`src/rtl/eeprom_word_ctrl.sv`:
```
// Word-wide sequencer for four byte-lane EEPROM chips sharing address and strobes.
// Turns single-word read/write requests into timed CE/OE/WE sequences.
module eeprom_word_ctrl #(
  parameter int unsigned ADDR_W = 13,
  parameter int unsigned T_AS   = 1,
  parameter int unsigned T_ACC  = 4,
  parameter int unsigned T_WP   = 3,
  parameter int unsigned T_WC   = 16
) (
  input  logic              clk_i,
  input  logic              rst_ni,
  input  logic              req_valid_i,
  output logic              req_ready_o,
  input  logic              req_we_i,
  input  logic [ADDR_W-1:0] req_addr_i,
  input  logic [31:0]       req_wdata_i,
  output logic              rsp_valid_o,
  input  logic              rsp_ready_i,
  output logic [31:0]       rsp_rdata_o,
  output logic [ADDR_W-1:0] ee_a_o,
  output logic              ee_ce_n_o,
  output logic              ee_oe_n_o,
  output logic              ee_we_n_o,
  output logic              ee_io_oe_o,
  output logic [31:0]       ee_io_out_o,
  input  logic [31:0]       ee_io_in_i
);

  localparam int unsigned MaxRd = (T_AS > T_ACC) ? T_AS : T_ACC;
  localparam int unsigned MaxWr = (T_WP > T_WC) ? T_WP : T_WC;
  localparam int unsigned MaxT  = (MaxRd > MaxWr) ? MaxRd : MaxWr;
  localparam int unsigned CntW  = (MaxT > 1) ? $clog2(MaxT) : 1;

  // Counter holds remaining cycles minus one; a phase ends when it reads zero.
  localparam logic [CntW-1:0] LdAs  = CntW'(T_AS - 1);
  localparam logic [CntW-1:0] LdAcc = CntW'(T_ACC - 1);
  localparam logic [CntW-1:0] LdWp  = CntW'(T_WP - 1);
  localparam logic [CntW-1:0] LdWc  = CntW'(T_WC - 1);

  typedef enum logic [2:0] {
    StIdle, StSetup, StRdAcc, StWrPulse, StWrHold, StWrRec, StRsp
  } state_e;

  state_e            state_q, state_d;
  logic [CntW-1:0]   cnt_q, cnt_d;
  logic              we_q, we_d;
  logic [ADDR_W-1:0] addr_q, addr_d;
  logic [31:0]       wdata_q, wdata_d;
  logic [31:0]       rdata_q, rdata_d;
  logic              ce_n_q, ce_n_d;
  logic              oe_n_q, oe_n_d;
  logic              we_n_q, we_n_d;
  logic              io_oe_q, io_oe_d;
  logic              rsp_valid_q, rsp_valid_d;
  logic              req_ready_q, req_ready_d;
  logic              accept, load_rd, load_wr;

  always_comb begin
    state_d = state_q;
    cnt_d   = cnt_q;
    accept  = 1'b0;
    load_rd = 1'b0;
    load_wr = 1'b0;
    unique case (state_q)
      StIdle: begin
        if (req_valid_i && req_ready_q) begin
          accept  = 1'b1;
          state_d = StSetup;
          cnt_d   = LdAs;
        end
      end
      StSetup: begin
        if (cnt_q == '0) begin
          state_d = we_q ? StWrPulse : StRdAcc;
          cnt_d   = we_q ? LdWp : LdAcc;
        end else begin
          cnt_d = cnt_q - 1'b1;
        end
      end
      StRdAcc: begin
        if (cnt_q == '0) begin
          state_d = StRsp;
          load_rd = 1'b1;
        end else begin
          cnt_d = cnt_q - 1'b1;
        end
      end
      StWrPulse: begin
        if (cnt_q == '0) begin
          state_d = StWrHold;
          load_wr = 1'b1;
        end else begin
          cnt_d = cnt_q - 1'b1;
        end
      end
      StWrHold: begin
        state_d = StWrRec;
        cnt_d   = LdWc;
      end
      StWrRec: begin
        if (cnt_q == '0) begin
          state_d = StRsp;
        end else begin
          cnt_d = cnt_q - 1'b1;
        end
      end
      StRsp: begin
        if (rsp_valid_q && rsp_ready_i) begin
          state_d = StIdle;
        end
      end
      default: state_d = StIdle;
    endcase
  end

  always_comb begin
    we_d    = accept ? req_we_i    : we_q;
    addr_d  = accept ? req_addr_i  : addr_q;
    wdata_d = accept ? req_wdata_i : wdata_q;
    rdata_d = rdata_q;
    if (load_rd) begin
      rdata_d = ee_io_in_i;
    end else if (load_wr) begin
      rdata_d = wdata_q;
    end
    // Outputs are decoded from the next state so they are registered yet aligned with it.
    ce_n_d      = !(state_d inside {StSetup, StRdAcc, StWrPulse, StWrHold});
    oe_n_d      = (state_d != StRdAcc);
    we_n_d      = (state_d != StWrPulse);
    io_oe_d     = ((state_d == StSetup) && we_d) || (state_d == StWrPulse) ||
                  (state_d == StWrHold);
    rsp_valid_d = (state_d == StRsp);
    req_ready_d = (state_d == StIdle);
  end

  always_ff @(posedge clk_i or negedge rst_ni) begin
    if (!rst_ni) begin
      state_q     <= StIdle;
      cnt_q       <= '0;
      we_q        <= 1'b0;
      addr_q      <= '0;
      wdata_q     <= '0;
      rdata_q     <= '0;
      ce_n_q      <= 1'b1;
      oe_n_q      <= 1'b1;
      we_n_q      <= 1'b1;
      io_oe_q     <= 1'b0;
      rsp_valid_q <= 1'b0;
      req_ready_q <= 1'b0;
    end else begin
      state_q     <= state_d;
      cnt_q       <= cnt_d;
      we_q        <= we_d;
      addr_q      <= addr_d;
      wdata_q     <= wdata_d;
      rdata_q     <= rdata_d;
      ce_n_q      <= ce_n_d;
      oe_n_q      <= oe_n_d;
      we_n_q      <= we_n_d;
      io_oe_q     <= io_oe_d;
      rsp_valid_q <= rsp_valid_d;
      req_ready_q <= req_ready_d;
    end
  end

  assign req_ready_o = req_ready_q;
  assign rsp_valid_o = rsp_valid_q;
  assign rsp_rdata_o = rdata_q;
  assign ee_a_o      = addr_q;
  assign ee_ce_n_o   = ce_n_q;
  assign ee_oe_n_o   = oe_n_q;
  assign ee_we_n_o   = we_n_q;
  assign ee_io_oe_o  = io_oe_q;
  assign ee_io_out_o = wdata_q;

endmodule

```
`config.mk`:
```
export PLATFORM = asap7
export DESIGN_NAME = eeprom_word_ctrl
export DESIGN_NICKNAME = d
export VERILOG_FILES = /design/src/rtl/eeprom_word_ctrl.sv
export SDC_FILE = /design/constraint.sdc
export NUM_CORES = 1
export LEC_CHECK = 0
export BUFFER_PORTS_ARGS = -buffer_cell BUFx2_ASAP7_75t_R
export CORE_UTILIZATION = 45
export CORNER = TC
export CTS_CLUSTER_DIAMETER = 5
export DETAILED_ROUTE_END_ITERATION = 8
export PLACE_DENSITY = 0.79
export SYNTH_ARGS = -nofsm -noshare
export SYNTH_HDL_FRONTEND = slang
export SYNTH_SLANG_ARGS = --single-unit
```
`constraint.sdc`:
```
# times in ps, capacitances in fF
create_clock -name clk_i -period 355 [get_ports clk_i]
set_clock_uncertainty 20 [all_clocks]
set_input_delay 71 -clock clk_i [delete_from_list [all_inputs] [get_ports clk_i]]
set_output_delay 71 -clock clk_i [all_outputs]
set_load 0.5 [all_outputs]
```
# After elaboration in Yosys (flattened, before gate mapping)
# Index checks and enable logic that the tools add are counted.
# word_totals
reg_bits	91
in_bits	82
output_inout_bits	83
word_cells	63
# op_classes
addsub	1
n_eq_ne	15
mux	20
reduce_logical	15
# ops
op	count
32-bit 2-to-1 mux	2
3-bit case mux with 6 select lines	1
4-bit case mux with 4 select lines	1
3-bit equality test (second input constant)	5
3-bit 2-to-1 mux	5
3-bit by 2-bit equality test with 1-bit output (second input constant)	4
4-bit 2-to-1 mux	3
1-bit 2-to-1 mux	8
4-bit nonzero test	2
3-bit by 1-bit equality test with 1-bit output (second input constant)	2
3-bit zero test	2
3-bit by 2-bit inequality test with 1-bit output (second input constant)	2
4-bit zero test	1
2-bit inequality test (second input constant)	2
4-bit by 1-bit subtractor with 4-bit output (second input constant)	1
1-bit logical AND	3
3-bit AND reduction	1
3-bit OR reduction	1
1-bit logical OR	2
2-bit nonzero test	1
2-bit OR reduction	1
1-bit zero test	1

# Longest topological paths before layout
# Gate-level depths: netlist (run 1).
# logic_depth
depth_word	7
ltp_mapped	7
ltp_nobuf	6

# Least setup slack after synthesis (run 1)
# No wires, ideal clock.
# synth_timing
path_type	register to register
start	register cnt_q[0]
end	register io_oe_q (netlist: ee_io_oe_o)
setup_ps	19.0
arrival_ps	232.4
required_time_ps	316.0
path_slack_ps	83.6
stages_incl_launch_ff	7
path_buffers	1
period_less_slack_ps	271.4
path_cell_list	DFFASRHQNx1 > AND4x1 > BUFx6f > AND3x1 > AO221x2 > OA211x2 > AO31x2
# synth_between
elab_chain_len	7
word_cells_on_any_way	11
cone_classes	eq/ne: 3; mux: 4; reduce/logical: 4
# synth_lines
item	line	rtl
start: declaration	45	logic [CntW-1:0] cnt_q, cnt_d;
start signal: assignment	152	cnt_q <= cnt_d;
4-bit zero test (*)	--	
3-bit 2-to-1 mux (on tied branches)	--	
3-bit case mux with 6 select lines (*)	64	unique case (state_q)
3-bit by 1-bit equality test with 1-bit output	130	io_oe_d = ((state_d == StSetup) && we_d) || (state_d == StWrPulse) ||
1-bit logical AND	130	
1-bit logical OR	130	
1-bit logical OR (*)	130	
net io_oe_d	53	logic io_oe_q, io_oe_d;
end signal: assignment	160	io_oe_q <= io_oe_d;
end: declaration	53	
# The timed path passes the listed nets; every way through them passes the cells marked *.
# A chain may end at the register's enable or synchronous reset.

# Worst setup path in the final report (run 1)
# layout_timing
start	register state_q[1]
end	register wdata_q[1] (netlist: ee_io_out_o[1])
# layout_between
elab_chain_len	2
# layout_lines
item	line	rtl
start: declaration	44	state_e state_q, state_d;
start signal: assignment	138	state_q <= StIdle;
start signal: assignment	151	state_q <= state_d;
3-bit zero test	64	
1-bit 2-to-1 mux	64	
end signal: assignment	155	wdata_q <= wdata_d;
end: declaration	48	logic [31:0] wdata_q, wdata_d;
# Every way passes these cells.

==> metrics.cfg, run 1 <==
[routing]
vias_per_cell=6.05
drc_errors=0
wl_m2_um=516
ant_nets=0
routed_wirelength_um=1470
dr.first_iter.drc_count=140
via_count=5074
first_pass_iters=4
m4_length_um=171
wl_per_cell_um=1.76
dr_wl_m3_um=689

[grt]
grt_start_max_net_pins=41
grt_pass1_wl_um=2290
grt_usage=0.0905
grt-ovfl-total=0
grt_pass1_vias=4816

[timing]
slew_headroom=0.621
fin_setup_tns_ps=0
setup_violations=0
worst_pin_slew_ps=121
finalHoldViolCount=0
drv_slew=0
fin_crit_sh=0.879
rsz0062_at_grt=no
min_period_ps=312
fmax_mhz=3210

[logic_synthesis]
ys_ff_latch=91
synth_area_leader_cell=DFFASRHQNx1
synth_seq_area_share=0.525
synthTopCellsByCount=DFFASRHQNx1, INVx1, AO21x1, NOR2x1, NAND2x1
ys_top_cells_by_area=DFFASRHQNx1, AO21x1, NOR2x1
synthFlopType=DFFASRHQNx1
syn_area_per_cell_um2=0.143
syn_inst=461
synth_area_um2=65.7
yosysUniqueCellTypes=33
synthArstFlopShare=1.00
yosys_warnings=1
synth_top_area_frac=0.525

[floorplanning]
initial_core_util=0.459
die-area_um2=198
rows=44
die_w_um=14.1
core_area_um2=143
die_y_um=14.1
boundaryPins=165

[cells_and_area]
finish.instance_area_um2=87.3
n_antenna_cell=0
syn_to_final_growth_pct=32.8
final_net_count=827
stdcell_count=838
drive_above_1_share=0.385

[clock_tree]
clockRootBuffer=BUFx4
cts_tree=done
clock-sinks=91
path_clk_slew_ps=27
ctsHtreeMaxLevel=3
cts.path.max_buffers=2
clock_latency_ps=64
cts_made_buffers=9

[power]
total_leakage_power_nw=58.3
power.density_nw_per_um2=17600
ir_worst_vdd_mv=4.86

[worst_setup_path]
path_max_fanout=35
crit_path_end_kind=register
critPathLaunchType=register
cp_slowest_stage_delay_ps=102
required_ps=394
crit_type=reg -> reg
worstPathArrival_ps=351
slowest_stage=DFFASRHQNx1
cp_cell_sequence=AND5x1 -> BUFx3 -> NOR2x1 -> AO21x1

[place]
place_hpwl_um=1110
placed_cells=786
gp_congestion=0.577
io_buffer_count=164
place_area_um2=82.8

[outcome]
status=finished, final reports clean

[worst_hold_path]
hp-class=in -> reg

[run]
drv_cap=0

-- timing repair --
action / CTS / global route
setup buffers: 0 / 0
hold endpoints to repair: 28 / 35
hold buffers: 1 / 35
gates resized for setup: 0 / 0
-- layout by cell type (no fill, tap or decap) --
master,n
INVx4,2
TIEHIx1,91
AND2x2,4
XNOR2x2,2
OR2x2,2
DFFASRHQNx1,91
BUFx4,9
AO32x1,1
AND5x1,1
OA211x2,36
BUFx3,11
NAND2x2,1
INVx1,91
AND3x1,4
OAI21x1,2
AO21x1,52
OA31x2,1
BUFx2,199
NAND2x1,37
NOR2x1,48
NAND3x1,1
OA21x2,7
BUFx6f,2
BUFx8,4
AO221x2,1
AND4x1,1
OAI22x1,1
OR3x1,5
INVx2,3
AO31x2,1
OR4x1,3
AOI21x1,32
INVx3,3
AO21x2,1
-- final timing paths --
| path | startpoint | endpoint | slack [ps] | cells after the start |
|---|---|---|---|---|
| max reg2reg | state_q[1]$_DFF_PN0_ | ee_io_out_o[1]$_DFFE_PN0P_ | 43 | 4 |
| max in group asynchronous | rst_ni | ee_io_out_o[13]$_DFFE_PN0P_ | 207 | 3 |
| min | req_wdata_i[23] | ee_io_out_o[23]$_DFFE_PN0P_ | 3 | 2 |
| max | state_q[1]$_DFF_PN0_ | ee_io_out_o[1]$_DFFE_PN0P_ | 43 | 4 |
| min in group asynchronous | rst_ni | rsp_rdata_o[13]$_DFFE_PN0P_ | 5 | 2 |
| min reg2reg | rsp_rdata_o[30]$_DFFE_PN0P_ | rsp_rdata_o[30]$_DFFE_PN0P_ | 36 | 1 |
-- where the power goes --
| part | internal (mW) | leakage [nW] | switching [mW] |
|---|---|---|---|
| sequential | 0.535 | 16.8 | 0.145 |
| combinational | 0.363 | 39.2 | 0.303 |
| clock | 0.0868 | 2.29 | 0.0995 |
| total | 0.985 | 58.3 | 0.547 |
-- cell families after synthesis --
group / count (synthesis) / synth area share
AND/OR/NAND/NOR: 107 / 0.146
XOR/XNOR: 2 / 0.00488
buffers and inverters: 125 / 0.104
AO/OA/AOI/OAI: 135 / 0.219
flip-flops: 91 / 0.525
other: 1 / 0.000666
-- flip-flops by register name (all words and copies together), names as in the netlist --
| name | count |
|---|---|
| we_q | 1 |
| state_q | 3 |
| ee_oe_n_o | 1 |
| ee_a_o | 13 |
| cnt_q | 4 |
| ee_we_n_o | 1 |
| req_ready_o | 1 |
| ee_io_oe_o | 1 |
| rsp_valid_o | 1 |
| ee_io_out_o | 32 |
| rsp_rdata_o | 32 |
| ee_ce_n_o | 1 |
-- area by class of cell --
class / count / area [µm²]
clock inverters: 3 / 0.233
repair buffers: 212 / 15.8
well taps: 88 / 2.57
inverters: 96 / 4.32
multi-input cells: 244 / 24.3
tie cells: 91 / 3.98
fillers: 727 / 55.8
flip-flops and latches: 91 / 34.5
clock buffers: 13 / 1.62
-- critical path: cells and delay by family, from the launching register on --
kind            cells  cell delay [ps]
simple gates        2               87
buf+inv             1               62
compound gates      1               26
flops               1              102
-- routing by layer --
| layer | vias to the layer above | part of all wire | global-route usage |
|---|---|---|---|
| M7 | - | 0 | 0 |
| M3 | 349 | 0.47 | 0.170 |
| M2 | 2693 | 0.35 | 0.198 |
| M5 | 0 | 0.064 | 0.0422 |
| M6 | 0 | 0 | 0 |
| M4 | 96 | 0.12 | 0.0386 |
| M1 | 1936 | - | - |
-- per-stage QoR --
step	hold WS [ps]	power, mW	util	setup WS, ps
final	3.37	1.53	0.610	43.1
after detailed placement	38.0	1.35	0.579	52.3
after global routing	0.0950	1.60	0.610	32.0
after CTS	0.155	1.53	0.592	48.0
after floorplan	24.3	1.13	-	83.6
after global placement	37.5	1.34	0.579	56.6
(Power assumes the default switching activity.)
==> run 2, diff against run 1 <==
ABC_AREA = 1   (was unset)
==> run 2 against run 1 <==
  * Total power is 12% higher
  * Via count is 1.0% lower
  * Flip-flop and latch count stayed put
  * Worst hold slack worse by 0.76 ps
  * Critical path type unchanged
  * Largest power group is now combinational logic
==> metrics.cfg, run 2 <==
[outcome]
status=finished, final reports clean

[routing]
dr.first_iter.drc_count=54  ; -61%
dr_wl_m3_um=715  ; +3.8%
wl_m2_um=496  ; -3.9%
wl_per_cell_um=1.66  ; -5.3%
ant_nets=0  ; unchanged
drc_errors=0  ; unchanged
m4_length_um=133  ; -22%
vias_per_cell=5.74  ; -5.2%
routed_wirelength_um=1460  ; -1.1%
first_pass_iters=3  ; -1
via_count=5022  ; -1.0%

[logic_synthesis]
ys_ff_latch=91  ; unchanged
synth_area_um2=68.8  ; +4.8%
synthTopCellsByCount=NOR2x1, DFFASRHQNx1, INVx1, AO21x1, AO21x2
yosysUniqueCellTypes=25  ; -24%
yosysMostFrequentCell=NOR2x1
ys_top_cells_by_area=DFFASRHQNx1, NOR2x1, AO21x1
synth_top_area_frac=0.501  ; -0.0240
syn_inst=499  ; +8.2%
synth_area_leader_cell=DFFASRHQNx1
syn_area_per_cell_um2=0.138  ; -3.2%
yosys_warnings=1  ; unchanged
synthArstFlopShare=1.00  ; unchanged
synthFlopType=DFFASRHQNx1
synth_seq_area_share=0.501  ; -0.0240

[clock_tree]
post_cts_resized=0  ; unchanged
clock_latency_ps=66  ; +2 ps
cts_made_buffers=9  ; unchanged
path_clk_slew_ps=26  ; about the same
clock-sinks=91  ; unchanged
ctsHtreeMaxLevel=3  ; unchanged
cts_tree=done
clockRootBuffer=BUFx4
cts.path.max_buffers=2  ; unchanged

[timing]
worst_slack_ps=42.2  ; -0.847 ps
finalHoldViolCount=0  ; unchanged
drv_slew=0  ; unchanged
worst_pin_slew_ps=127  ; +6.21 ps
slew_headroom=0.602  ; -0.0194
min_period_ps=313  ; +0.847 ps
fin_crit_sh=0.881  ; +0.00239
setup_violations=0  ; unchanged
fin_setup_tns_ps=0  ; unchanged
rsz0062_at_grt=no
fmax_mhz=3200  ; -0.27%

[floorplanning]
die-area_um2=206  ; +4.1%
initial_core_util=0.460  ; +0.00100
boundaryPins=165  ; unchanged
rows=45  ; +2.3%
die_w_um=14.4  ; +2.0%
die_y_um=14.4  ; +2.0%
core_area_um2=150  ; +4.6%

[place]
placed_cells=827  ; +5.2%
io_buffer_count=164  ; unchanged
place_area_um2=85.3  ; +3.0%
pre_cts_slack_ps=45.5  ; -6.74 ps
place_hpwl_um=1130  ; +1.4%
gp_congestion=0.566  ; -2.0%

[cells_and_area]
stdcell_count=875  ; +4.4%
final_cell_mix=BUFx2, NOR2x1, INVx1, DFFASRHQNx1, TIEHIx1
n_antenna_cell=0  ; unchanged
finish.instance_area_um2=89.5  ; +2.5%
final_common_cell=BUFx2
syn_to_final_growth_pct=30.0
drive_above_1_share=0.345  ; -0.0401
final_net_count=862  ; +4.2%

[worst_setup_path]
crit_path_end_kind=register
required_ps=383  ; -11 ps
r2r_cells=6  ; +2
cp_cell_sequence=NAND2x2 -> NOR2x2 -> AND2x2 -> BUFx3 -> NOR2x1 -> AO21x1
rr_startpoint=state_q[1]$_DFF_PN0_
slowest_stage=DFFASRHQNx1
cp_slowest_stage_delay_ps=92  ; -10 ps
critPathLaunchType=register
worstPathArrival_ps=341  ; -10 ps
reg2reg_to=ee_io_out_o[3]$_DFFE_PN0P_
path_max_fanout=26  ; -26%
reg2reg_slack_ps=42  ; about the same
crit_type=reg -> reg

[power]
power.density_nw_per_um2=19100  ; +9.0%
ir_worst_vdd_mv=4.24  ; -13%
total_leakage_power_nw=57.5  ; -1.4%

[grt]
grt_start_max_net_pins=45  ; +9.8%
gr-usage-m2=0.172  ; -0.0261
grtUsagem3=0.169  ; -0.000805
grt-ovfl-total=0  ; unchanged
grt_pass1_vias=4885  ; +1.4%
grt_usage=0.0851  ; -0.00540
grt_pass1_wl_um=2270  ; -1.1%
globalRoutem4Util=0.0278  ; -0.0109
top_usage_layer=M2

[run]
drv_cap=0  ; unchanged

[worst_hold_path]
hp-class=in -> async

run 2: what timing repair did:
action	CTS	global route
setup buffers	0	0
endpoints found under the hold margin	37	22
setup endpoints to repair	0	0
hold buffers	10	22
run 2: critical path: cells and delay by family, from the launching register on:
family	cells	cell delay (ps)
DFF	1	92
and+or+nand+nor	4	110
AOI/OAI and AO/OA	1	20
buffers and inverters	1	47
run 2: kinds of logic (layout without fill, tap and decap cells):
logic type | Yosys count | count (layout) | share of synthesized area
AO/OA/AOI/OAI | 134 | 134 | 0.183
other | 1 | 91 | 0.000635
flip-flops | 91 | 91 | 0.501
AND/OR/NAND/NOR | 148 | 148 | 0.198
XOR/XNOR | 3 | 3 | 0.00699
buffers and inverters | 122 | 318 | 0.110
run 2: through the flow:
stage | utilization | hold WS, ps | power (mW)
floorplan | - | 24.3 | 1.31
detailed placement | 0.570 | 51.5 | 1.53
finish | 0.598 | 2.62 | 1.71
global placement | 0.570 | 49.6 | 1.52
global route | 0.598 | 0.0628 | 1.78
CTS | 0.588 | 0.178 | 1.72
run 2: cell type report:
class | count | area (µm²)
Tap cell | 90 | 2.62
Clock inverter | 2 | 0.190
Fill cell | 761 | 60.1
Clock buffer | 14 | 1.65
Tie cell | 91 | 3.98
Sequential cell | 91 | 34.5
Timing Repair Buffer | 206 | 15.5
Multi-Input combinational cell | 285 | 26.7
Inverter | 96 | 4.29
run 2: power breakdown:
group,total (mW),switching (mW),internal [mW]
clock network,0.186,0.0991,0.0871
logic,0.846,0.393,0.453
registers,0.680,0.146,0.534
total,1.71,0.638,1.07
run 2: worst max-delay path by stage:
stage / startpoint / endpoint / slack, ps / depth (start not counted)
floorplan: cnt_q[0]$_DFFE_PN0P_ / rsp_rdata_o[0]$_DFFE_PN0P_ / 82 / 7
detailed placement: state_q[1]$_DFF_PN0_ / ee_io_out_o[3]$_DFFE_PN0P_ / 46 / 6
global placement: state_q[0]$_DFF_PN0_ / cnt_q[3]$_DFFE_PN0P_ / 56 / 8
global route: state_q[1]$_DFF_PN0_ / ee_io_out_o[3]$_DFFE_PN0P_ / 35 / 6
finish: state_q[1]$_DFF_PN0_ / ee_io_out_o[3]$_DFFE_PN0P_ / 42 / 6
CTS: state_q[1]$_DFF_PN0_ / ee_io_out_o[3]$_DFFE_PN0P_ / 44 / 6
run 2: layer usage:
| layer | part of all wire | vias to the layer above |
|---|---|---|
| M1 | - | 1989 |
| M2 | 0.34 | 2618 |
| M3 | 0.49 | 306 |
| M4 | 0.091 | 109 |
| M5 | 0.076 | 0 |
| M6 | 0 | 0 |
| M7 | 0 | - |
==> run 3, diff against run 2 <==
clock period = 390 ps   (was 355 ps; I/O delays follow)
==> run 3 against run 2 <==
  * Sequential power decreased by 8.8%
  * Non-clock buffer count decreased by 34
  * Maximum frequency decreased by 13%
  * First-iteration DRC count increased to 3.2 times the previous value
  * Combinational power decreased by 10%
  * Critical path type unchanged
  * Highest routed layer unchanged
==> metrics.cfg, run 3 (synthesis results as in run 2) <==
[outcome]
status=finished, final reports clean

[run]
drv_cap=0  ; unchanged

[place]
io_buffer_count=164  ; unchanged
place_hpwl_um=1100  ; -2.3%
gp_congestion=0.551  ; -2.6%
place_area_um2=85.1  ; -0.27%

[grt]
grt_start_max_net_pins=65  ; +44%
grt_usage=0.0829  ; -0.00218
globalRoutem4Util=0.0285  ; +0.000761
grt_pass1_vias=4729  ; -3.2%
grt-ovfl-total=0  ; unchanged
grtUsagem3=0.162  ; -0.00731
grt_pass1_wl_um=2230  ; -1.9%
top_usage_layer=M2
gr-usage-m2=0.168  ; -0.00324

[clock_tree]
clockRootBuffer=BUFx4
cts.path.max_buffers=2  ; unchanged
cts_setup_buffers=0  ; unchanged
hold_buffers=0  ; -10
ctsHtreeMaxLevel=3  ; unchanged
clock-sinks=91  ; unchanged
path_clk_slew_ps=30  ; +4 ps
cts_made_buffers=9  ; unchanged
clock_latency_ps=65  ; about the same
cts_tree=done
post_cts_resized=0  ; unchanged

[timing]
fin_setup_tns_ps=0  ; unchanged
finalHoldViolCount=0  ; unchanged
holdWs_ps=1.99  ; -0.625 ps
min_period_ps=358  ; +45.2 ps
setup_violations=0  ; unchanged
worst_pin_slew_ps=166  ; +38.3 ps
drv_slew=0  ; unchanged
slew_headroom=0.482  ; -0.120
fmax_mhz=2790  ; -13%
fin_crit_sh=0.918  ; +0.0369
rsz0062_at_grt=no

[routing]
wl_per_cell_um=1.64  ; -1.5%
first_pass_iters=3  ; unchanged
ant_nets=0  ; unchanged
routed_wirelength_um=1380  ; -5.3%
drc_errors=0  ; unchanged
vias_per_cell=5.87  ; +2.3%
via_count=4936  ; -1.7%
dr.first_iter.drc_count=175  ; +220%

[worst_hold_path]
hp-class=in -> async

[worst_setup_path]
required_ps=417  ; +34 ps
cp_cell_sequence=NAND2x2 -> NOR2x2 -> AND2x2 -> BUFx6f -> NOR2x1 -> AO21x1
cp_slowest_stage_delay_ps=107  ; +16 ps
path_buf_inv=1  ; unchanged
critPathLaunchType=register
crit_start=state_q[0]$_DFF_PN0_
worstPathArrival_ps=385  ; +45 ps
slowest_stage=DFFASRHQNx1
r2r_cells=6  ; unchanged
crit_path_end_kind=register
crit_family=simple AND/OR/NAND/NOR gates
crit_type=reg -> reg
reg2reg_slack_ps=32  ; -10 ps
path_max_fanout=64  ; +150%
reg2reg_to=ee_io_out_o[27]$_DFFE_PN0P_
rr_startpoint=state_q[0]$_DFF_PN0_

[cells_and_area]
syn_to_final_growth_pct=26.1
n_antenna_cell=0  ; unchanged
final_common_cell=BUFx2
finish.instance_area_um2=86.8  ; -3.0%
final_net_count=828  ; -3.9%
drive_above_1_share=0.316  ; -0.0296
fillers=799  ; +5.0%
final_cell_mix=BUFx2, NOR2x1, INVx1, DFFASRHQNx1, TIEHIx1

[floorplanning]
die_y_um=14.4  ; unchanged
rows=45  ; unchanged
boundaryPins=165  ; unchanged
die-area_um2=206  ; unchanged
initial_core_util=0.460  ; unchanged
core_area_um2=150  ; unchanged
die_w_um=14.4  ; unchanged

[power]
power.density_nw_per_um2=17800  ; -7.2%
ir_worst_vdd_mv=4.52  ; +6.7%
total_leakage_power_nw=54.6  ; -5.1%
finalPower_mw=1.54  ; -10%

==> run 3: layout make-up <==
type / instances / area (µm²) / share of cell area
well taps: 90 / 2.62 / 0.0302
inverters: 96 / 4.29 / 0.0494
clock inverters: 6 / 0.583 / 0.00672
tie cells: 91 / 3.98 / 0.0459
repair buffers: 172 / 13.0 / 0.149
flip-flops and latches: 91 / 34.5 / 0.397
multi-input cells: 285 / 26.7 / 0.308
clock buffers: 10 / 1.12 / 0.0129
==> run 3: metrics by stage <==
stage	instances	utilization	setup slack [ps]
finish	841	0.580	32.0
global route	841	0.580	30.0
CTS	841	0.580	55.3
detailed placement	825	0.569	57.4
global placement	825	0.569	69.5
floorplan	589	-	117
==> run 3: worst reg2reg max path: cells and delay by family, from the launching register on <==
kind | cells | stage delay [ps]
AOI/OAI and AO/OA | 1 | 21
DFF | 1 | 107
and+or+nand+nor | 4 | 161
buffers and inverters | 1 | 31
==> run 3: worst max path at each step <==
stage / to / slack (ps) / depth (start not counted)
final: ee_io_out_o[27]$_DFFE_PN0P_ / 32 / 6
after global routing: ee_io_out_o[27]$_DFFE_PN0P_ / 30 / 6
after CTS: ee_io_out_o[11]$_DFFE_PN0P_ / 55 / 6
after detailed placement: ee_a_o[10]$_DFFE_PN0P_ / 57 / 6
after global placement: ee_io_out_o[15]$_DFFE_PN0P_ / 70 / 6
after floorplan: rsp_rdata_o[0]$_DFFE_PN0P_ / 117 / 7
==> run 3: where the power goes <==
| group | internal, mW | switching [mW] |
|---|---|---|
| registers | 0.485 | 0.135 |
| clock network | 0.0613 | 0.101 |
| logic | 0.408 | 0.351 |
==> run 3: metal layers <==
metal	share of wire	routed length (µm)
M7	0	0
M6	0	0
M5	0.084	116
M4	0.096	133
M3	0.48	659
M2	0.34	470
